===== src/rtl/mlp_train_monitor_pkg.sv =====
`default_nettype none
// ============================================================================
// Module  : mlp_train_monitor_pkg
// Brief   : Shared fixed-point type, thresholds, monitor state encoding and
//           saturating sfp helpers for the MLP training monitor.
// Revision: 1.0  initial release
// ============================================================================
package mlp_train_monitor_pkg;

    // Signed Q8.8 fixed point.
    typedef logic signed [15:0] sfp;

    localparam sfp HALF    = 16'sh0080;
    localparam sfp ONE     = 16'sh0100;
    localparam sfp SFP_MAX = 16'sh7FFF;
    localparam sfp SFP_MIN = 16'sh8000;

    typedef enum logic [1:0] {
        TRAIN = 2'd0,
        CONV  = 2'd1,
        TMO   = 2'd2
    } monitor_state_e;

    // |a - b| computed one bit wider so extreme operands clamp instead of wrapping.
    function automatic sfp sfp_abs_diff(input sfp a, input sfp b);
        logic signed [16:0] d;
        d = 17'(a) - 17'(b);
        if (d < 0) d = -d;
        if (d > 17'sd32767) return SFP_MAX;
        return d[15:0];
    endfunction

    function automatic sfp sfp_abs(input sfp a);
        return sfp_abs_diff(a, '0);
    endfunction

    function automatic sfp sfp_add_sat(input sfp a, input sfp b);
        logic signed [16:0] s;
        s = 17'(a) + 17'(b);
        if (s > 17'sd32767) return SFP_MAX;
        if (s < -17'sd32768) return SFP_MIN;
        return s[15:0];
    endfunction

endpackage
`default_nettype wire


===== src/rtl/mlp_train_monitor_if.sv =====
`default_nettype none
// ============================================================================
// Module  : mlp_train_monitor_if
// Brief   : Sample/score bundle between the training driver (master) and the
//           training monitor (slave).
// Revision: 1.0  initial release
// ============================================================================
interface mlp_train_monitor_if #(
    parameter int OUTPUTS           = 1,
    parameter int SAMPLES_PER_EPOCH = 4,
    parameter int MAX_EPOCHS        = 10
) ();
    import mlp_train_monitor_pkg::*;

    logic                                   sample_valid;
    sfp [OUTPUTS-1:0]                       prediction;
    sfp [OUTPUTS-1:0]                       expected;
    logic                                   training_en;
    logic                                   score_valid;
    logic [$clog2(SAMPLES_PER_EPOCH+1)-1:0] epoch_correct;
    logic [$clog2(MAX_EPOCHS+1)-1:0]        epoch_count;
    logic                                   converged;
    logic                                   timeout;
    logic                                   output_led;
    sfp                                     epoch_abs_err;

    modport master (
        output sample_valid, prediction, expected,
        input  training_en, score_valid, epoch_correct, epoch_count,
               converged, timeout, output_led, epoch_abs_err
    );

    modport slave (
        input  sample_valid, prediction, expected,
        output training_en, score_valid, epoch_correct, epoch_count,
               converged, timeout, output_led, epoch_abs_err
    );

endinterface
`default_nettype wire


===== src/rtl/mlp_train_monitor_sample_grader.sv =====
`default_nettype none
// ============================================================================
// Module  : mlp_sample_grader
// Brief   : Combinational per-sample grading: HALF-threshold agreement over all
//           outputs, plus summed |prediction-expected| when
//           MLP_MONITOR_ABS_ERR_EN is defined.
// Revision: 1.0  initial release
// ============================================================================
module mlp_sample_grader
    import mlp_train_monitor_pkg::*;
#(
    parameter int OUTPUTS = 1
) (
    input  sfp [OUTPUTS-1:0] i_prediction,
    input  sfp [OUTPUTS-1:0] i_expected,
    output logic             o_correct
`ifdef MLP_MONITOR_ABS_ERR_EN
    ,
    output sfp               o_abs_err
`endif
);

    always_comb begin
        o_correct = 1'b1;
`ifdef MLP_MONITOR_ABS_ERR_EN
        o_abs_err = '0;
`endif
        for (int i = 0; i < OUTPUTS; i++) begin
            // Strictly greater: a value sitting exactly on HALF grades as 0.
            if ((sfp'(i_prediction[i]) > HALF) != (sfp'(i_expected[i]) > HALF))
                o_correct = 1'b0;
`ifdef MLP_MONITOR_ABS_ERR_EN
            o_abs_err = sfp_add_sat(o_abs_err,
                                    sfp_abs_diff(sfp'(i_prediction[i]), sfp'(i_expected[i])));
`endif
        end
    end

endmodule
`default_nettype wire


===== src/rtl/mlp_train_monitor.sv =====
`default_nettype none
// ============================================================================
// Module  : mlp_train_monitor
// Brief   : Per-epoch accuracy scoring and convergence/timeout decision for the
//           MLP training loop. Optional abs-error sum: MLP_MONITOR_ABS_ERR_EN.
// Revision: 1.0  initial release
// ============================================================================
module mlp_train_monitor
    import mlp_train_monitor_pkg::*;
#(
    parameter int OUTPUTS           = 1,
    parameter int SAMPLES_PER_EPOCH = 4,
    parameter int MAX_EPOCHS        = 10,
    parameter int CLEAN_EPOCHS      = 2
) (
    input  logic              clk,
    input  logic              rst,
    mlp_train_monitor_if.slave mon
);

    localparam int c_ec_w  = $clog2(SAMPLES_PER_EPOCH + 1);
    localparam int c_epc_w = $clog2(MAX_EPOCHS + 1);
    localparam int c_cr_w  = $clog2(CLEAN_EPOCHS + 1);

    localparam logic [c_ec_w-1:0]  c_last_idx = c_ec_w'(SAMPLES_PER_EPOCH - 1);
    localparam logic [c_ec_w-1:0]  c_full     = c_ec_w'(SAMPLES_PER_EPOCH);
    localparam logic [c_epc_w-1:0] c_max_ep   = c_epc_w'(MAX_EPOCHS);
    localparam logic [c_cr_w-1:0]  c_clean    = c_cr_w'(CLEAN_EPOCHS);

    monitor_state_e     r_state, w_state_next;
    logic [c_ec_w-1:0]  r_idx;
    logic [c_ec_w-1:0]  r_run_cnt, w_run_next;
    logic [c_ec_w-1:0]  r_epoch_correct;
    logic [c_cr_w-1:0]  r_clean_run, w_clean_next;
    logic [c_epc_w-1:0] r_epoch_count, w_epoch_count_next;
    logic               r_score_valid;
    logic               r_led;
    logic               w_correct;
    logic               w_scoring;
    logic               w_epoch_end;
`ifdef MLP_MONITOR_ABS_ERR_EN
    sfp                 w_sample_err;
    sfp                 r_abs_acc;
    sfp                 r_abs_err;
`endif

    mlp_sample_grader #(
        .OUTPUTS (OUTPUTS)
    ) u_grader (
        .i_prediction (mon.prediction),
        .i_expected   (mon.expected),
        .o_correct    (w_correct)
`ifdef MLP_MONITOR_ABS_ERR_EN
        ,
        .o_abs_err    (w_sample_err)
`endif
    );

    always_comb begin
        w_state_next       = r_state;
        w_scoring          = (r_state == TRAIN) && mon.sample_valid;
        w_epoch_end        = w_scoring && (r_idx == c_last_idx);
        w_run_next         = r_run_cnt + c_ec_w'(w_correct);
        w_clean_next       = (w_run_next == c_full) ? r_clean_run + c_cr_w'(1) : '0;
        w_epoch_count_next = r_epoch_count + c_epc_w'(1);
        // Convergence is tested first so it wins when both land on one epoch.
        if (w_epoch_end) begin
            if (w_clean_next == c_clean)
                w_state_next = CONV;
            else if (w_epoch_count_next == c_max_ep)
                w_state_next = TMO;
        end
    end

    always_ff @(posedge clk) begin
        if (rst) begin
            r_state         <= TRAIN;
            r_idx           <= '0;
            r_run_cnt       <= '0;
            r_epoch_correct <= '0;
            r_clean_run     <= '0;
            r_epoch_count   <= '0;
            r_score_valid   <= 1'b0;
            r_led           <= 1'b0;
        end else begin
            r_state       <= w_state_next;
            r_score_valid <= w_epoch_end;
            if (mon.sample_valid)
                r_led <= sfp'(mon.prediction[0]) > HALF;
            if (w_scoring) begin
                if (w_epoch_end) begin
                    r_idx           <= '0;
                    r_run_cnt       <= '0;
                    r_epoch_correct <= w_run_next;
                    r_clean_run     <= w_clean_next;
                    r_epoch_count   <= w_epoch_count_next;
                end else begin
                    r_idx     <= r_idx + c_ec_w'(1);
                    r_run_cnt <= w_run_next;
                end
            end
        end
    end

`ifdef MLP_MONITOR_ABS_ERR_EN
    always_ff @(posedge clk) begin
        if (rst) begin
            r_abs_acc <= '0;
            r_abs_err <= '0;
        end else if (w_scoring) begin
            if (w_epoch_end) begin
                r_abs_err <= sfp_add_sat(r_abs_acc, w_sample_err);
                r_abs_acc <= '0;
            end else begin
                r_abs_acc <= sfp_add_sat(r_abs_acc, w_sample_err);
            end
        end
    end

    assign mon.epoch_abs_err = r_abs_err;
`else
    assign mon.epoch_abs_err = '0;
`endif

    assign mon.training_en   = (r_state == TRAIN);
    assign mon.converged     = (r_state == CONV);
    assign mon.timeout       = (r_state == TMO);
    assign mon.score_valid   = r_score_valid;
    assign mon.epoch_correct = r_epoch_correct;
    assign mon.epoch_count   = r_epoch_count;
    assign mon.output_led    = r_led;

endmodule
`default_nettype wire


===== src/flat_wrapper.sv =====
// flat-port wrapper written by rule: the top's interface ports become plain ports
module mlp_train_monitor_flat import mlp_train_monitor_pkg::*;
#(
    parameter int OUTPUTS           = 1,
    parameter int SAMPLES_PER_EPOCH = 4,
    parameter int MAX_EPOCHS        = 10,
    parameter int CLEAN_EPOCHS      = 2
)
  (clk, rst, mon_sample_valid, mon_prediction, mon_expected, mon_training_en, mon_score_valid, mon_epoch_correct, mon_epoch_count, mon_converged, mon_timeout, mon_output_led, mon_epoch_abs_err);
  mlp_train_monitor_if #(.OUTPUTS(OUTPUTS), .SAMPLES_PER_EPOCH(SAMPLES_PER_EPOCH), .MAX_EPOCHS(MAX_EPOCHS)) mon_i ();
  input  logic clk;
  input  logic rst;
  input wire logic [$bits(mon_i.sample_valid)-1:0] mon_sample_valid;
  input wire logic [$bits(mon_i.prediction)-1:0] mon_prediction;
  input wire logic [$bits(mon_i.expected)-1:0] mon_expected;
  output wire logic [$bits(mon_i.training_en)-1:0] mon_training_en;
  output wire logic [$bits(mon_i.score_valid)-1:0] mon_score_valid;
  output wire logic [$bits(mon_i.epoch_correct)-1:0] mon_epoch_correct;
  output wire logic [$bits(mon_i.epoch_count)-1:0] mon_epoch_count;
  output wire logic [$bits(mon_i.converged)-1:0] mon_converged;
  output wire logic [$bits(mon_i.timeout)-1:0] mon_timeout;
  output wire logic [$bits(mon_i.output_led)-1:0] mon_output_led;
  output wire logic [$bits(mon_i.epoch_abs_err)-1:0] mon_epoch_abs_err;
  assign mon_i.sample_valid = mon_sample_valid;
  assign mon_i.prediction = mon_prediction;
  assign mon_i.expected = mon_expected;
  assign mon_training_en = mon_i.training_en;
  assign mon_score_valid = mon_i.score_valid;
  assign mon_epoch_correct = mon_i.epoch_correct;
  assign mon_epoch_count = mon_i.epoch_count;
  assign mon_converged = mon_i.converged;
  assign mon_timeout = mon_i.timeout;
  assign mon_output_led = mon_i.output_led;
  assign mon_epoch_abs_err = mon_i.epoch_abs_err;
  mlp_train_monitor #(.OUTPUTS(OUTPUTS), .SAMPLES_PER_EPOCH(SAMPLES_PER_EPOCH), .MAX_EPOCHS(MAX_EPOCHS), .CLEAN_EPOCHS(CLEAN_EPOCHS)) u_core (.clk(clk), .rst(rst), .mon(mon_i));
endmodule

===== config.mk =====
export PLATFORM = ihp-sg13g2
export DESIGN_NAME = mlp_train_monitor_flat
export DESIGN_NICKNAME = d
export VERILOG_FILES = /design/src/rtl/mlp_train_monitor_pkg.sv /design/src/rtl/mlp_train_monitor_if.sv /design/src/rtl/mlp_train_monitor_sample_grader.sv /design/src/rtl/mlp_train_monitor.sv /design/src/flat_wrapper.sv
export SDC_FILE = /design/constraint.sdc
export NUM_CORES = 1
export LEC_CHECK = 0
export ABC_AREA = 1
export BUFFER_PORTS_ARGS = -buffer_cell sg13g2_buf_2
export CORE_MARGIN = 30
export CORE_UTILIZATION = 40
export DETAILED_ROUTE_END_ITERATION = 8
export GPL_TIMING_DRIVEN = 0
export PLACE_DENSITY = 0.68
export SLEW_MARGIN = 0
export SYNTH_ARGS = -nofsm -noshare
export SYNTH_HDL_FRONTEND = slang
export SYNTH_HIERARCHICAL = 1
export SYNTH_SLANG_ARGS = --single-unit

===== constraint.sdc =====
create_clock -name clk -period 1.93 [get_ports clk]
set_clock_uncertainty 0.15 [all_clocks]
set_input_delay 0.2895 -clock clk [delete_from_list [all_inputs] [get_ports clk]]
set_output_delay 0.2895 -clock clk [all_outputs]
set_load 0.03 [all_outputs]

Yosys cells after proc, flatten, opt, wreduce, memory -nomap -nowiden
Cells that the tools add are included.

operators by class
  $add $sub $neg = 4
  $mul = 0
  div/mod/pow operators = 0
  magnitude comparators = 2
  equality and inequality tests = 7
  shifts and indexed selects = 0
  mux-type cells = 6
  bitwise logic cells = 0
  reductions and logical operators = 6

operator list
  kind                   number
  $gt A16 B9 Y1 const B  2
  $mux W2                3
  $mux W3                2
  $add A4 B1 Y4 const B  1
  $eq A2 B2 Y1 const B   2
  $eq A4 B4 Y1 const B   1
  $reduce_and A2 Y1      2
  $add A3 B1 Y3          1
  $add A3 B1 Y3 const B  1
  $eq A3 B2 Y1 const B   1
  $eq A3 B3 Y1 const B   1
  $add A2 B1 Y2 const B  1
  $eq A2 B1 Y1 const B   1
  $logic_and A1 B1 Y1    2
  $logic_not A2 Y1       1
  $reduce_bool A2 Y1     1
  $mux W1                1
  $ne A1 B1 Y1           1

word-level totals
  register bits = 19
  latch bits = 0
  RAM bits = 0
  ROM bits = 0
  output and inout bits = 28
  word-level logic and storage cells = 33
  memories kept = 0

Depth between registers and ports, before layout
  depth in word-level cells = 9
  depth in mapped cells = 16

Cells and area by module
The synthesis kept the hierarchy.

modules (own cells, without submodules)
  module             times used  cells an instance  area each (sq um)  seq. area each (sq um)
  mlp_train_monitor  1           135                1908.7             930.8
  mlp_sample_grader  1           42                 410.1              0.0

Worst setup path before layout
OpenSTA, ideal clock, no wires.

  path type = input to register
  from = input mon_expected[5]
  to = register u_core.r_clean_run[1]
  setup time = 126 ps
  arrival time = 1221 ps
  data required time = 1654 ps
  setup slack = 433 ps
  stages on the path = 13
  buffers on the path = 0
  cell sequence = nor2_2 nand2_2 o21ai_1 nand2_1 nand2_1 nand2_1 nand2_1 nand2_1 xnor2_1 nor2_1 and2_1 nand3_1 a21oi_1

between the ends
  cells in the longest elaborated chain, start to end = 6

ends and longest elaborated chain
  what                    line                                   text
  start: declaration      flat_wrapper.sv:15                     input wire logic [$bits(mon_i.expected)-1:0] mon_expected;
  $gt A16 B9 Y1           mlp_train_monitor_sample_grader.sv:30  if ((sfp'(i_prediction[i]) > HALF) != (sfp'(i_expected[i]) > HALF))
  $ne A1 B1 Y1            mlp_train_monitor_sample_grader.sv:30
  $mux W1                 mlp_train_monitor_sample_grader.sv:30
  net u_core.w_correct    mlp_train_monitor.sv:38                logic w_correct;
  $add A3 B1 Y3           mlp_train_monitor.sv:63                w_run_next = r_run_cnt + c_ec_w'(w_correct);
  $eq A3 B3 Y1            mlp_train_monitor.sv:64                w_clean_next = (w_run_next == c_full) ? r_clean_run + c_cr_w'(1) : '0;
  $mux W2                 mlp_train_monitor.sv:64
  end signal: assignment  mlp_train_monitor.sv:95                r_clean_run <= w_clean_next;
  end: declaration        mlp_train_monitor.sv:34                logic [c_cr_w-1:0] r_clean_run, w_clean_next;

The timed path passes the listed nets, and every way through them passes these cells.
A chain may end at the register's enable or synchronous reset.

Worst setup path in the final report
  from = register u_core.r_state[1]
  to = register u_core.r_epoch_correct[1] (netlist: u_core/mon.epoch_correct[1])

between the ends
  cells in the longest elaborated chain, start to end = 4

ends and longest elaborated chain
  what                                    line                     text
  start: declaration                      mlp_train_monitor.sv:30  monitor_state_e r_state, w_state_next;
  start signal: assignment                mlp_train_monitor.sv:86  r_state <= w_state_next;
  $logic_not A2 Y1 (*)                    mlp_train_monitor.sv:61  w_scoring = (r_state == TRAIN) && mon.sample_valid;
  $logic_and A1 B1 Y1 (*)                 mlp_train_monitor.sv:61
  $logic_and A1 B1 Y1                     mlp_train_monitor.sv:62  w_epoch_end = w_scoring && (r_idx == c_last_idx);
  $reduce_and A2 Y1 (no source line) (*)  --
  end signal: assignment                  mlp_train_monitor.sv:94  r_epoch_correct <= w_run_next;
  end: declaration                        mlp_train_monitor.sv:33  logic [c_ec_w-1:0] r_epoch_correct;

Every way passes the cells marked *; elsewhere a longest branch is shown, timed or not.

==> flow_summary.ini <==
[global_routing]
grt_pass1_vias = 1163
grt_max_degree = 9
track_usage_pct = 3.98
grt_pass1_wl_um = 7700
gr-total-overflow = 0
antenna_found_initial = 0

[critical_path]
crit_fanout = 8
rrSetupSlack_ns = 0.31
critical-path-top-delay-family = simple AND/OR/NAND/NOR gates
cpMaxStageDelayCell = dfrbpq_1
criticalPathCategory = reg -> reg
crit_buf_inv = 4
arrival_ns = 1.54
crit_path_end_kind = register
worst_path_largest_cell_delay_ns = 0.21
crit_required_ns = 1.85
ff2ff_path_depth = 11
cpMostUsedCell = nor2_2
path_depth = 11
path_cells = nor2_2, nand2_2, nor2_2, nand2_2, nor2_2, buf_1, inv_4, buf_8, buf_1, o21ai_1, a21oi_1
cp-start-kind = register

[routing]
wl_per_cell_um = 19.8
remaining_drc_errors = 0
wl_metal4_um = 20
drtIter0Drc = 38
vias = 1168
metal2_length_um = 3170
ant_nets = 0
vias_per_cell = 4.41
firstDrtPassIters = 5
finalWirelength_um = 5250
wl_metal3_um = 2060

[die]
core_um2 = 5730
fp.dieArea_um2 = 18500
ios = 63
num_tap_cells = 0
start_util_pct = 40.4
die_h_um = 136
die_w_um = 136
rows = 20

[clock_tree]
root_buffer = buf_4
cts_max_path_buffers = 2
clkTransAtPathRegs_ns = 0.04
cts_resized = 0
htree_num_levels = 2
clock_latency_ns = 0.19
postCtsSetupBuffers = 0
cts_tree = built
cts_hold_buf = 0
clkSinkCount = 19
cts_buffers = 5

[logic_synthesis]
seq_area_frac_synth_pct = 40.1
syn_inst = 177
ys.flop_type = dfrbpq_1
ys_ff_latch = 19
yosysWarnings = 5
post-synth-top-area-cell = dfrbpq_1
synth_cell_types = 25
synth.area.top_cells = dfrbpq_1 (40%), nor2_2 (8.9%), nand2_1 (8.1%), buf_1 (5.3%), nor2_1 (5.0%)
syn_area_per_cell_um2 = 13.1
synth_top_cell_area_share_pct = 40.1
synthTopCellsByCount = nand2_1 (26), dfrbpq_1 (19), nor2_2 (19), inv_1 (18), buf_1 (17)
synth_area_um2 = 2320
synthMostInstantiatedCell = nand2_1

[placement]
place_inst = 259
dp_hpwl_um = 4570
gp_congestion = 0.502
port_buffers = 46

[sta]
drv_slew = 0
worst_pin_slew_ns = 0.184
period_share_pct = 83.8
drv_fanout = 0
tns_ns = 0
max_freq_mhz = 618
rsz0062_at_grt = false
hold_violations = 0
post-route-min-period_ns = 1.62
relSlewSlack_pct = 92.6
setup_viol = 0

[final_layout]
n_antenna_cell = 0
fin_nets = 301
area_growth_pct = 32.6
drive_above_1_share_pct = 32.1
final_cells = 265

[worst_hold_path]
worstHoldPathType = in -> reg
hold_depth = 2

[power_and_ir_drop]
p_leak_nw = 176
ir_drop_v = 0.00206
power_density_nw_per_um2 = 273

[run]
drv_cap = 0

[run_status]
status = finished clean
cell families (layout without fill, tap and decap cells):
family	after synthesis	in the layout	share of synthesized area [%]
xor gates and xnor gates	4	4	2.50
DFF	19	19	40.1
and+or+nand+nor	95	95	37.8
AOI/OAI and AO/OA	20	20	7.90
buffers and inverters	37	92	11.0
other	2	35	0.626
where the power goes:
part / switching (W) / internal (W) / total [W]
Clock: 0.0000910 / 0.0000967 / 0.000188
Sequential: 0.00000342 / 0.000542 / 0.000545
Combinational: 0.0000639 / 0.0000429 / 0.000107
path summary, 6_finish.rpt:
kind / from / to
worst min register to register: u_core/mon.epoch_correct[1] / u_core/mon.epoch_correct[1]
worst max register to register: u_core/r_state[1] / u_core/mon.epoch_correct[1]
worst max-delay path: u_core/r_state[1] / u_core/mon.epoch_correct[1]
worst min-delay path: rst / u_core/mon.epoch_count[1]
area by class of cell:
type	count	area [µm²]
Sequential cell	19	931
Multi-Input combinational cell	119	1120
Inverter	19	109
Tie cell	35	254
Clock inverter	1	5.44
Fill cell	357	2660
Timing Repair Buffer	49	439
Buffer	18	147
Clock buffer	5	72.6
per-layer routing:
metal   GRT usage [%]  share of wire, %
Metal2           10.7                60
Metal4              0              0.38
Metal3           5.78                39
Metal5              0                 0
worst reg2reg max path, delay by kind of cell (launching register included):
family	cells	stage delay [ns]
simple gates	5	0.49
buf+inv	4	0.49
flops	1	0.21
compound gates	2	0.18
registers in the layout, indices dropped and copies added (netlist names):
name,flops
u_core/mon.epoch_count,4
u_core/mon.epoch_correct,3
u_core/r_idx,3
u_core/r_run_cnt,3
u_core/r_clean_run,2
u_core/r_state,2
u_core/mon.output_led,1
u_core/mon.score_valid,1
layout by cell type (no fill, tap or decap):
cell type,Yosys,routed
buf_4,0,5
tielo,1,16
and3_1,1,1
o21ai_1,7,7
buf_8,1,1
xor2_1,1,1
nor3_1,5,5
and2_1,2,2
nor4_1,2,2
nor2_2,19,19
a21oi_1,12,12
buf_2,0,46
tiehi,1,19
nor3_2,2,2
inv_4,1,1
xnor2_1,3,3
dfrbpq_1,19,19
buf_1,17,20
nand3_1,5,5
a22oi_1,1,1
nor2b_1,6,6
nand2_1,26,26
inv_1,18,19
nor2_1,16,16
nand2_2,6,6
nor2b_2,2,2
nand2b_2,3,3
through the flow:
stage	total power, W	utilization (%)	hold WS (ns)	worst slack (ns)	area (µm²)
2_1_floorplan	0.000618	-	0.114	0.433	2560
3_5_place_dp	0.000656	52.3	0.129	0.232	3000
5_1_grt	0.000875	53.6	0.105	0.183	3080
4_1_cts	0.000843	53.6	0.107	0.298	3080
3_3_place_gp	0.000653	51.9	0.129	0.236	2980
6_report	0.000840	53.6	0.107	0.313	3080
Power figures use the tool's default switching activity.
